File: src/rtl/usb_rx_bit_recovery_if.sv
// Line-side and decoded-bit signals of the USB receive bit recovery block.
// The master side drives the synchronized D+/D- pair and consumes the decoded
// stream; the slave side is the recovery logic itself.
interface usb_rx_bit_recovery_if;
    logic d_plus;     // synchronized D+ (idle J = 1)
    logic d_minus;    // synchronized D- (idle J = 0)
    logic bit_out;    // decoded data bit, valid with bit_valid
    logic bit_valid;  // one-cycle strobe per decoded non-stuffed bit
    logic eop;        // one-cycle pulse on end-of-packet
    logic stuff_err;  // one-cycle pulse: stuffed bit was not a 0
    logic line_err;   // one-cycle pulse: isolated single-bit SE0
    logic busy;       // high while receiving

    modport master (
        output d_plus, d_minus,
        input  bit_out, bit_valid, eop, stuff_err, line_err, busy
    );

    modport slave (
        input  d_plus, d_minus,
        output bit_out, bit_valid, eop, stuff_err, line_err, busy
    );
endinterface

File: src/rtl/usb_rx_bit_recovery.sv
// USB receive bit recovery: oversamples the synchronized differential pair,
// resynchronizes the bit timer on every D+ transition, NRZI-decodes, strips
// stuffed bits, detects SE0 end-of-packet and flags line errors. All outputs
// are registered, so a sample taken in cycle t is visible in cycle t+1.
module usb_rx_bit_recovery #(
    parameter int CLKS_PER_BIT = 8,
    parameter int SAMPLE_POINT = 3,
    parameter int STUFF_LIMIT  = 6
) (
    input  logic                  clk,
    input  logic                  rst,
    usb_rx_bit_recovery_if.slave  bus
);
    localparam int CW = $clog2(CLKS_PER_BIT);
    localparam int OW = $clog2(STUFF_LIMIT + 1);

    typedef enum logic {IDLE, ACTIVE} state_t;

    state_t        state;
    logic          prev_dp;
    logic          last_bit;
    logic [CW-1:0] cnt;
    logic [OW-1:0] ones;
    logic [1:0]    se0_cnt;

    logic bit_out_r, bit_valid_r, eop_r, stuff_err_r, line_err_r, busy_r;

    logic line_edge, se0, sample, dec;

    // Any D+ change marks a bit boundary; an edge always wins over a sample
    // in the same cycle so a late edge never produces a duplicate bit.
    assign line_edge = (bus.d_plus != prev_dp);
    assign se0       = !bus.d_plus && !bus.d_minus;
    assign sample    = (state == ACTIVE) && !line_edge && (cnt == CW'(SAMPLE_POINT));
    // NRZI: no change in level decodes as 1, a change as 0.
    assign dec       = (bus.d_plus == last_bit);

    // Bit timer, NRZI decode, destuffing and EOP/error detection.
    always_ff @(posedge clk) begin
        if (rst) begin
            state       <= IDLE;
            prev_dp     <= 1'b1;
            last_bit    <= 1'b1;
            cnt         <= '0;
            ones        <= '0;
            se0_cnt     <= '0;
            bit_out_r   <= 1'b1;
            bit_valid_r <= 1'b0;
            eop_r       <= 1'b0;
            stuff_err_r <= 1'b0;
            line_err_r  <= 1'b0;
            busy_r      <= 1'b0;
        end else begin
            prev_dp     <= bus.d_plus;
            bit_valid_r <= 1'b0;
            eop_r       <= 1'b0;
            stuff_err_r <= 1'b0;
            line_err_r  <= 1'b0;

            case (state)
                IDLE: begin
                    cnt <= '0;
                    // Only a J->K transition starts reception; the edge cycle
                    // counts as 0, so the timer restarts at 1.
                    if (line_edge && !bus.d_plus && bus.d_minus) begin
                        state  <= ACTIVE;
                        busy_r <= 1'b1;
                        cnt    <= CW'(1);
                    end
                end

                ACTIVE: begin
                    if (line_edge)
                        cnt <= CW'(1);
                    else if (cnt == CW'(CLKS_PER_BIT - 1))
                        cnt <= '0;
                    else
                        cnt <= cnt + 1'b1;

                    if (sample) begin
                        if (se0) begin
                            // Two consecutive SE0 bit times end the packet.
                            if (se0_cnt == 2'd1) begin
                                eop_r    <= 1'b1;
                                busy_r   <= 1'b0;
                                state    <= IDLE;
                                last_bit <= 1'b1;
                                ones     <= '0;
                                se0_cnt  <= '0;
                                cnt      <= '0;
                            end else begin
                                se0_cnt <= se0_cnt + 1'b1;
                            end
                        end else begin
                            // A lone SE0 bit is reported, then this bit is
                            // decoded against the level seen before the SE0.
                            if (se0_cnt == 2'd1)
                                line_err_r <= 1'b1;
                            se0_cnt  <= '0;
                            last_bit <= bus.d_plus;
                            if (ones == OW'(STUFF_LIMIT)) begin
                                ones        <= '0;
                                stuff_err_r <= dec;
                            end else begin
                                bit_valid_r <= 1'b1;
                                bit_out_r   <= dec;
                                ones        <= dec ? ones + 1'b1 : '0;
                            end
                        end
                    end
                end

                default: state <= IDLE;
            endcase
        end
    end

    assign bus.bit_out   = bit_out_r;
    assign bus.bit_valid = bit_valid_r;
    assign bus.eop       = eop_r;
    assign bus.stuff_err = stuff_err_r;
    assign bus.line_err  = line_err_r;
    assign bus.busy      = busy_r;
endmodule

File: src/flat_wrapper.sv
// flat-port wrapper written by rule: the top's interface ports become plain ports
module usb_rx_bit_recovery_flat 
#(
    parameter int CLKS_PER_BIT = 8,
    parameter int SAMPLE_POINT = 3,
    parameter int STUFF_LIMIT  = 6
)
  (clk, rst, bus_d_plus, bus_d_minus, bus_bit_out, bus_bit_valid, bus_eop, bus_stuff_err, bus_line_err, bus_busy);
  usb_rx_bit_recovery_if bus_i ();
  input  logic clk;
  input  logic rst;
  input wire logic [$bits(bus_i.d_plus)-1:0] bus_d_plus;
  input wire logic [$bits(bus_i.d_minus)-1:0] bus_d_minus;
  output wire logic [$bits(bus_i.bit_out)-1:0] bus_bit_out;
  output wire logic [$bits(bus_i.bit_valid)-1:0] bus_bit_valid;
  output wire logic [$bits(bus_i.eop)-1:0] bus_eop;
  output wire logic [$bits(bus_i.stuff_err)-1:0] bus_stuff_err;
  output wire logic [$bits(bus_i.line_err)-1:0] bus_line_err;
  output wire logic [$bits(bus_i.busy)-1:0] bus_busy;
  assign bus_i.d_plus = bus_d_plus;
  assign bus_i.d_minus = bus_d_minus;
  assign bus_bit_out = bus_i.bit_out;
  assign bus_bit_valid = bus_i.bit_valid;
  assign bus_eop = bus_i.eop;
  assign bus_stuff_err = bus_i.stuff_err;
  assign bus_line_err = bus_i.line_err;
  assign bus_busy = bus_i.busy;
  usb_rx_bit_recovery #(.CLKS_PER_BIT(CLKS_PER_BIT), .SAMPLE_POINT(SAMPLE_POINT), .STUFF_LIMIT(STUFF_LIMIT)) u_core (.clk(clk), .rst(rst), .bus(bus_i));
endmodule
File: config.mk
export PLATFORM = asap7
export DESIGN_NAME = usb_rx_bit_recovery_flat
export DESIGN_NICKNAME = d
export VERILOG_FILES = /design/src/rtl/usb_rx_bit_recovery_if.sv /design/src/rtl/usb_rx_bit_recovery.sv /design/src/flat_wrapper.sv
export SDC_FILE = /design/constraint.sdc
export NUM_CORES = 1
export LEC_CHECK = 0
export CAP_MARGIN = 0
export CORE_MARGIN = 1
export CORE_UTILIZATION = 54
export CORNER = TC
export DETAILED_ROUTE_END_ITERATION = 7
export DONT_BUFFER_PORTS = 1
export PLACE_DENSITY = 0.73
export SLEW_MARGIN = 20
export SYNTH_ARGS = -nofsm -noshare
export SYNTH_HDL_FRONTEND = slang
export SYNTH_SLANG_ARGS = --single-unit
File: constraint.sdc
# times in ps, capacitances in fF
create_clock -name clk -period 435 [get_ports clk]
set_input_delay 87 -clock clk [delete_from_list [all_inputs] [get_ports clk]]
set_output_delay 87 -clock clk [all_outputs]
set_load 5 [all_outputs]
# ---- Yosys cells after proc, flatten, opt, wreduce, memory -nomap -nowiden
# Cells that the tools add are included.
dict set report totals {
  romBits 0
  out_inout_bits 6
  reg_bits 17
  ramBits 0
  memories 0
  latch_bits 0
}
dict set report op_classes {
  n_bitwise 4
  n_eq_ne 11
  multipliers 0
  n_div 0
  n_reduce_logical 15
  shift 0
  magnitude_cmp 0
  muxes 27
  addsub 3
}
# op count
set ops {}
lappend ops {{3-bit 2-to-1 mux} 9}
lappend ops {{1-bit 2-to-1 mux} 13}
lappend ops {{2-bit != test (second input constant)} 4}
lappend ops {{4-bit AND reduction} 2}
lappend ops {{4-bit OR reduction} 2}
lappend ops {{3-bit by 1-bit adder with 3-bit output (second input constant)} 2}
lappend ops {{3-bit equality test (second input constant)} 2}
lappend ops {{3-bit one-hot mux with 2 select lines} 1}
lappend ops {{1-bit logical AND} 5}
lappend ops {{5-bit OR reduction} 1}
lappend ops {{2-bit 2-to-1 mux} 2}
lappend ops {{1-bit inverter} 4}
lappend ops {{1-bit one-hot mux with 2 select lines} 2}
lappend ops {{3-bit by 2-bit equality test with 1-bit output (second input constant)} 1}
lappend ops {{1-bit zero test} 3}
lappend ops {{3-bit AND reduction} 1}
lappend ops {{2-bit by 1-bit adder with 2-bit output (second input constant)} 1}
lappend ops {{2-bit by 1-bit equality test with 1-bit output (second input constant)} 1}
lappend ops {{2-bit by 1-bit != test with 1-bit output (second input constant)} 1}
lappend ops {{2-bit AND reduction} 1}
lappend ops {{1-bit equality test} 1}
lappend ops {{1-bit != test} 1}

# ---- Depth between registers and ports, before layout
# Gate-level depths: netlist (run 1).
dict set report logic_depth {
  ltp_word 7
  mapped_depth 7
  depth_no_buf 5
}

# ---- Least setup slack after synthesis (run 1)
# Ideal clock, no wire load.
dict set report synth_timing {
  kind {input to register}
  startpoint {input port bus_d_plus}
  endpoint {register u_core.state}
  cell_stages 7
  n_path_buf 2
  required_ps 428.1
  arrival_time_ps 268.1
  slack_ps 160.0
  path_cell_list {BUFx6f > XOR2x1 > AND4x1 > BUFx6f > AND4x2 > OA21x2 > NOR2x2}
}
dict set report synth_via {
  elab_chain_cells 6
}
# element line
set synth_rtl {}
lappend synth_rtl {{from (decl)} flat_wrapper.sv:12} ;# input wire logic [$bits(bus_i.d_plus)-1:0] bus_d_plus;
lappend synth_rtl {{1-bit != test} usb_rx_bit_recovery.sv:32} ;# assign line_edge = (bus.d_plus != prev_dp);
lappend synth_rtl {{1-bit zero test} usb_rx_bit_recovery.sv:34} ;# assign sample = (state == ACTIVE) && !line_edge && (cnt == CW'(SAMPLE_POINT));
lappend synth_rtl {{1-bit logical AND (2 in a row)} usb_rx_bit_recovery.sv:34}
lappend synth_rtl {{1-bit 2-to-1 mux} usb_rx_bit_recovery.sv:80} ;# if (sample) begin
lappend synth_rtl {{1-bit one-hot mux with 2 select lines (*)} usb_rx_bit_recovery.sv:60} ;# case (state)
lappend synth_rtl {{to (signal assigned)} usb_rx_bit_recovery.sv:41} ;# state <= IDLE;
lappend synth_rtl {{to (signal assigned)} usb_rx_bit_recovery.sv:66} ;# state <= ACTIVE;
lappend synth_rtl {{to (signal assigned)} usb_rx_bit_recovery.sv:86} ;# state <= IDLE;
lappend synth_rtl {{to (decl)} usb_rx_bit_recovery.sv:19} ;# state_t state;
# Mark *: on every way between the ends. The rest lies on a longest branch, timed or not.
# A chain may end at the register's enable or synchronous reset.

# ---- Worst setup path after layout (run 1)
dict set report layout_timing {
  startpoint {register u_core.prev_dp}
  endpoint {register u_core.state}
}
dict set report layout_via {
  elab_chain_cells 6
}
# element line
set layout_rtl {}
lappend layout_rtl {{from (decl)} usb_rx_bit_recovery.sv:20} ;# logic prev_dp;
lappend layout_rtl {{from (signal assigned)} usb_rx_bit_recovery.sv:54} ;# prev_dp <= bus.d_plus;
lappend layout_rtl {{1-bit != test (*)} usb_rx_bit_recovery.sv:32}
lappend layout_rtl {{1-bit zero test} usb_rx_bit_recovery.sv:34}
lappend layout_rtl {{1-bit logical AND (2 in a row)} usb_rx_bit_recovery.sv:34}
lappend layout_rtl {{1-bit 2-to-1 mux} usb_rx_bit_recovery.sv:80}
lappend layout_rtl {{1-bit one-hot mux with 2 select lines (*)} usb_rx_bit_recovery.sv:60}
# Marked as above.

==> run metrics, run 1 <==
DRC Markers 0; Max Cap Viol 0; CORE AREA 19.8 µm²; worst-path cell chain XOR2x1 -> AND4x1 -> AND4x2 -> OA21x2 -> NOR2x2; number of global-route vias before repair 627; Synth area leaders DFFHQNx1, INVx1, AND3x1, AO21x1, AND4x1; Buf/Inv on CP 0; Initial Utilization 59.0%; top-area cell type share of the netlist area 42.4%; first-pass GRT wire length 257 µm; height of the die 6.65 µm; TNS Setup 0 ps; worst setup path startpoint u_core.prev_dp$_SDFF_PP1_; relative max-transition margin 75.0%; Multi-input gate area 5.51 µm²; clk_skew 3.99 ps; Synthesis Warnings 1; Worst R2R Setup Slack 177 ps; cell area after synthesis 11.7 µm²; Routed WL per cell 1.23 µm; initial drt markers 6; setup bufs post-CTS 0; hold wc startpoint rst; CTS buffer count 3; I/O pin count 10; post-synthesis cell type count 25; Mapped Nets 95; Clk Latency, worst-skew pair 45 ps; CTS tree done; drt via density 5.85; RSZ-0062 raised after global routing no; # resized after CTS 0; CTS root buffer BUFx2; clock-pin slew on the worst setup and hold paths 30 ps; hold path cells 1; critical path data arrival time 304 ps; Final Wtd Congestion 0.469; Mean Syn Cell Area 0.128 µm²; Worst path top cell family by delay simple AND/OR/NAND/NOR gates; # nets final 96; Yosys top cell by area DFFHQNx1; f_max 3880 MHz; minimum clock period 258 ps; Fin. Hold Viols 0; DIE WIDTH 6.65 µm; Req. time, crit path 481 ps; total gr overflow 0; DPL Wire Length 119 µm; Gate Count Post-Synth 91; CP Class flip-flop to flip-flop; # fillers 101; Hold EP u_core.state$_SDFF_PP0_; Synth-to-Final Area Change 6.73%; cts hold-fix bufs 0; critical path's slowest cell DFFHQNx1; share of cells above drive strength 1 19.8%; # diodes 0; Final period util 59.3%; Reg area 4.96 µm²; leading cell type in the layout, fill and taps excluded INVx1; Slew @ Worst Pin 80.0 ps; Seq/Total Area, Yosys 42.4%; CP peak stage delay 71 ps; Tightest Hold Check Type input port to flip-flop; # setup viols final 0; final WL 151 µm; Vias 720; CTS Buffer Depth 2; worst reg-to-reg path cell count 5; Routed Antenna Nets 0; Worst VDD drop 1540 µV; Crit Path Max Fanout 9; DR pass1 iterations 2; total power 0.0000767 W; IO Port Bufs 0; largest net degree at the start of global routing 13; die area 44.3 µm²; total power divided by cell area 6140 nW/µm²; startpoint types flip-flop; total clock sinks 17; worst r2r src u_core.prev_dp$_SDFF_PP1_; count of final max-slew check failures 0; Synth Register Bits 17; Rows 16; CP endpoint kind flip-flop; GRT Overall Usage 4.69%; Worst R2R End u_core.state$_SDFF_PP0_; status finished clean; leading cell types in the layout, fill and taps excluded INVx1, DFFHQNx1, AND3x1, AO21x1; H-tree depth 1; P_leak 9.96 nW
stage by stage:
step,utilization [%],hold WS [ps],cells,setup slack (ps),cell area (µm²)
2_1_floorplan,-,56.7,91,160,11.7
3_3_place_gp,61.5,58.4,119,166,12.2
6_report,62.9,30.7,123,177,12.5
4_1_cts,62.9,30.0,123,178,12.5
5_1_grt,62.9,27.6,123,171,12.5
3_5_place_dp,61.5,58.3,119,164,12.2
flip-flops by register name (all words and copies together), names as in the netlist:
register,flops
u_core.bus.line_err,1
u_core.cnt,3
u_core.bus.bit_out,1
u_core.prev_dp,1
u_core.ones,3
u_core.bus.stuff_err,1
u_core.bus.busy,1
u_core.bus.eop,1
u_core.se0_cnt,2
u_core.bus.bit_valid,1
u_core.last_bit,1
u_core.state,1
cells in the mapped netlist:
cell and n:
DFFHQNx1 17, NOR2x1 4, OAI21x1 1, XOR2x1 1, XNOR2x2 1, OR3x1 2, AND3x1 8, NAND2x1 4
BUFx2 2, OA21x2 2, OR2x4 1, AOI21x1 1, AND2x2 4, AND4x1 4, NOR2x2 1, OA211x2 1
XOR2x2 2, NAND3x1 1, AO21x1 7, INVx1 18, AO32x1 3, AOI211x1 2, AND4x2 1, OR4x2 1
BUFx6f 2
report_power, final:
group,internal (W),total (W),switching [W]
Sequential,0.0000467,0.0000475,0.000000748
Clock,0.00000938,0.0000233,0.0000139
Combinational,0.00000279,0.00000586,0.00000307
how the worst max path moves through the flow:
stage / end / slack, ps / cells past startpoint
2_1_floorplan: u_core.state$_SDFF_PP0_ / 160 / 7
3_3_place_gp: u_core.bus.eop$_SDFF_PP0_ / 166 / 4
3_5_place_dp: u_core.bus.eop$_SDFF_PP0_ / 164 / 4
4_1_cts: u_core.state$_SDFF_PP0_ / 178 / 5
5_1_grt: u_core.state$_SDFF_PP0_ / 171 / 5
6_report: u_core.state$_SDFF_PP0_ / 177 / 5
routing by layer:
layer | vias to the layer above | global-route usage [%] | routed length [µm]
M2 | 376 | 9.89 | 60
M7 | - | 0 | 0
M6 | 0 | 0 | 0
M1 | 298 | - | -
M4 | 8 | 2.14 | 15
M3 | 38 | 8.47 | 69
M5 | 0 | 2.78 | 6
layout make-up:
class	count	share of cell area, %
clock buffer	4	2.34
inverter	18	6.31
multi-input combinational	52	44.2
sequential	17	39.7
tap	32	7.48
logic make-up (layout without fill, tap and decap cells):
family          count (synthesis)  after routing  synth area share, %
buf+inv                        22             22                 10.5
simple gates                   31             31                 25.6
xor+xnor                        4              4                 5.61
compound gates                 17             17                 16.0
flops                          17             17                 42.4
(Power assumes the default switching activity.)
==> run 2, diff against run 1 <==
clock period = 250 ps   (was 435 ps; I/O delays follow)
==> run 2 against run 1 <==
Net effect: wire length up 9.3%; maximum frequency up 7.7%; count of clock-buffer cells in the layout unchanged; clock power grew 74%; highest routed layer unchanged; largest cell class unchanged.
==> run metrics, run 2 (same netlist as run 1, synthesis figures left out) <==
clock power share 30.2%; total power 0.000134 W; first-pass GRT wire length 281 µm; count of final max-slew check failures 0; TNS Setup 0 ps; Tightest Hold Check Type input port to flip-flop; WHS 13.6 ps; status finished clean; Worst R2R Setup Slack 11 ps; Reg power frac 61.4%; biggest regs u_core.cnt x3, u_core.ones x3, u_core.se0_cnt x2; CTS buffer count 3; largest net degree at the start of global routing 13; CP endpoint kind flip-flop; CTS tree done; Routed WL per cell 1.31 µm; DR pass1 iterations 2; Final Wtd Congestion 0.506; DIE WIDTH 6.65 µm; CTS root buffer BUFx2; Final period util 95.7%; Slew @ Worst Pin 80.3 ps; worst-path cell chain XOR2x1 -> AND4x1 -> AND4x2 -> OA21x2 -> NOR2x2; number of global-route vias before repair 670; # resized after CTS 0; height of the die 6.65 µm; minimum clock period 239 ps; critical path's slowest cell DFFHQNx1; total gr overflow 0; Internal Power 0.000103 W; P_leak 10.4 nW; IO Port Bufs 0; setup bufs post-CTS 0; # diodes 0; Synth-to-Final Area Change 8.85%; RSZ-0062 raised after global routing no; DPL Wire Length 126 µm; clock-pin slew on the worst setup and hold paths 29 ps; Vias 738; total clock sinks 17; CP peak stage delay 64 ps; Rows 16; CP Class flip-flop to flip-flop; Sw Share 23.4%; # setup viols final 0; relative max-transition margin 74.9%; drt via density 5.86; P_sw 0.0000314 W; die area 44.3 µm²; H-tree depth 1; final WL 165 µm; startpoint types flip-flop; pre-CTS setup slack 13.3 ps; leading cell types in the layout, fill and taps excluded INVx1, DFFHQNx1, AND3x1, AO21x1, BUFx2; clk_skew 3.46 ps; DRC Markers 0; Clk Latency, worst-skew pair 44 ps; CORE AREA 19.8 µm²; logic gate share of total power 8.4%; Fin. Hold Viols 0; critical path data arrival time 285 ps; initial drt markers 27; Crit Path Max Fanout 7; Worst VDD drop 3360 µV; Max Cap Viol 0; f_max 4180 MHz; # nets final 99; Initial Utilization 59.0%; Req. time, crit path 295 ps; I/O pin count 10; Finished Cell Area 12.7 µm²; CTS Buffer Depth 2; share of cells above drive strength 1 22.3%; total power divided by cell area 10600 nW/µm²; Final WS setup 10.6 ps; Routed Antenna Nets 0; GRT Overall Usage 5.14%; leading cell type in the layout, fill and taps excluded INVx1; Post-DP Area 12.4 µm²
run 2: changes by cell type in the layout (fill, tap and decap cells not counted):
cell | before | now
BUFx3 | 0 | 2
BUFx2 | 4 | 5
run 2: repair_timing:
| action | in CTS | in global routing |
|---|---|---|
| hold buffers | 1 | 0 |
| endpoints found under the hold margin | 3 | 0 |
| setup endpoints to repair | 0 | 0 |
run 2: power groups by stage:
| stage | Sequential [W] | Clock, W | Combinational (W) |
|---|---|---|---|
| after detailed placement | 0.0000860 | 0 | 0.0000106 |
| final | 0.0000825 | 0.0000406 | 0.0000113 |
| after global placement | 0.0000860 | 0 | 0.0000105 |
| after CTS | 0.0000825 | 0.0000414 | 0.0000113 |
| after global routing | 0.0000826 | 0.0000433 | 0.0000119 |
| after floorplan | 0.0000860 | 0 | 0.0000118 |
run 2: cell type report:
| cell class | count | area, µm² |
|---|---|---|
| inverter | 18 | 0.787 |
| fill | 100 | 7.10 |
| clock buffer | 4 | 0.292 |
| tap | 32 | 0.933 |
| timing repair buffer | 3 | 0.248 |
| multi-input combinational | 52 | 5.51 |
| sequential | 17 | 4.96 |
run 2: routing by layer:
metal  global-route usage, %  wire (µm)
M4                      1.84         15
M2                      11.4         71
M6                         0          0
M5                      2.88          7
M3                      9.29         71
M7                         0          0
run 2: final timing paths:
| check | startpoint | to | cells past startpoint |
|---|---|---|---|
| max | u_core.prev_dp$_SDFF_PP1_ | u_core.state$_SDFF_PP0_ | 5 |
| min | bus_d_plus | u_core.cnt[1]$_SDFF_PP0_ | 2 |
| min reg2reg | u_core.bus.busy$_SDFFE_PP0P_ | u_core.bus.busy$_SDFFE_PP0P_ | 1 |
| max reg2reg | u_core.prev_dp$_SDFF_PP1_ | u_core.state$_SDFF_PP0_ | 5 |
run 2: stage by stage:
step / util (%) / std cells
after floorplan: - / 91
after global placement: 62.4 / 121
after detailed placement: 62.4 / 121
after CTS: 64.2 / 126
after global routing: 64.2 / 126
final: 64.2 / 126
run 2: critical path, delay by kind of cell (launching register included):
| kind | cells | cell delay [ps] |
|---|---|---|
| and+or+nand+nor | 3 | 114 |
| DFF | 1 | 64 |
| xor gates and xnor gates | 1 | 33 |
| AOI/OAI and AO/OA | 1 | 29 |
==> run 3, diff against run 2 <==
CORE_UTILIZATION = 57   (was 54)
PLACE_DENSITY = 0.76   (was 0.73)
SKIP_CTS_REPAIR_TIMING = 1   (was default)
==> run 3 against run 2 <==
Net effect: flip-flop and latch count stayed put; largest power group unchanged; count of clock-buffer cells in the layout did not move; core utilization up 1.5 points.
==> run metrics, run 3 (same netlist as run 1, synthesis figures left out) <==
H-tree depth 1; DIE WIDTH 6.53 µm; startpoint types flip-flop; critical path data arrival time 285 ps; RSZ-0062 raised after global routing no; Rows 16; Slew @ Worst Pin 79.3 ps; total clock sinks 17; Initial Utilization 60.4%; Fin. Hold Viols 0; Routed Antenna Nets 0; count of final max-slew check failures 0; number of global-route vias before repair 686; DRC Markers 0; I/O pin count 10; biggest regs u_core.cnt x3, u_core.ones x3, u_core.se0_cnt x2; leading cell types in the layout, fill and taps excluded INVx1, DFFHQNx1, AND3x1, AO21x1, BUFx2; Max Cap Viol 0; P_leak 10.4 nW; relative max-transition margin 75.2%; clock-pin slew on the worst setup and hold paths 30 ps; share of cells above drive strength 1 22.3%; # setup viols final 0; first-pass GRT wire length 279 µm; final WL 167 µm; Req. time, crit path 292 ps; f_max 4110 MHz; IO Port Bufs 0; total gr overflow 0; Final Wtd Congestion 0.489; CP endpoint kind flip-flop; CORE AREA 19.4 µm²; clk_skew 3.66 ps; die area 42.6 µm²; largest net degree at the start of global routing 13; status finished clean; TNS Setup 0 ps; CTS Buffer Depth 2; worst reg-to-reg path cell count 5; dpl cells 121; DR pass1 iterations 2; Tightest Hold Check Type input port to flip-flop; Final period util 97.3%; initial drt markers 7; Routed WL per cell 1.33 µm; GRT Overall Usage 5.30%; Clk Latency, worst-skew pair 45 ps; # diodes 0; CTS tree done; DPL Wire Length 127 µm; Crit Path Max Fanout 7; Vias 723; CTS buffer count 3; height of the die 6.53 µm; Worst VDD drop 3490 µV; minimum clock period 243 ps; leading cell type in the layout, fill and taps excluded INVx1; hold path cells 2; Synth-to-Final Area Change 8.85%; # nets final 99; CP Class flip-flop to flip-flop; drt via density 5.74; total power divided by cell area 10600 nW/µm²; Non-Filler Instances 126; CTS root buffer BUFx2
run 3: cell counts in the layout (fill, tap and decap cells not counted):
No cell type changed its count.
run 3: routing by layer:
metal | share of wire, % | up-vias | routed length [µm] | global-route usage, %
M7 | 0 | - | 0 | 0
M6 | 0 | 0 | 0 | 0
M5 | 5.4 | 0 | 9 | 3.69
M4 | 9.6 | 9 | 16 | 1.80
M3 | 46 | 38 | 76 | 9.80
M2 | 39 | 372 | 65 | 10.9
M1 | - | 304 | - | -
run 3: area by class of cell:
cell class,count,area [µm²]
Clock buffer,4,0.292
Timing Repair Buffer,3,0.248
Multi-Input combinational cell,52,5.51
Fill cell,105,6.63
Tap cell,32,0.933
Inverter,18,0.787
Sequential cell,17,4.96
run 3: stage by stage:
step	instance area, µm²	setup WS [ps]	utilization [%]	hold slack [ps]	power, W
floorplan	11.7	11.9	-	56.7	0.0000977
global route	12.7	3.05	65.7	10.7	0.000139
global placement	12.4	18.3	63.9	46.8	0.0000965
finish	12.7	6.66	65.7	13.0	0.000135
detailed placement	12.4	14.9	63.9	47.0	0.0000966
CTS	12.7	9.61	65.4	-7.58	0.000135
run 3: worst paths after layout:
check                                                     to                         start  slack, ps
worst min register to register  u_core.bus.busy$_SDFFE_PP0P_  u_core.bus.busy$_SDFFE_PP0P_         59
worst max register to register       u_core.state$_SDFF_PP0_     u_core.prev_dp$_SDFF_PP1_          7
worst min-delay path                u_core.cnt[1]$_SDFF_PP0_                    bus_d_plus         13
worst max-delay path                 u_core.state$_SDFF_PP0_     u_core.prev_dp$_SDFF_PP1_          7
run 3: power by group:
part           internal (W)  switching, W   total, W
registers         0.0000813    0.00000120  0.0000825
clock network     0.0000163     0.0000247  0.0000411
logic            0.00000534    0.00000598  0.0000113
total              0.000103     0.0000319   0.000135
run 3: critical path, stage by stage (launching register included):
cell and delay (ps):
DFFHQNx1 63, XOR2x1 33, AND4x1 55, AND4x2 50
OA21x2 29, NOR2x2 9
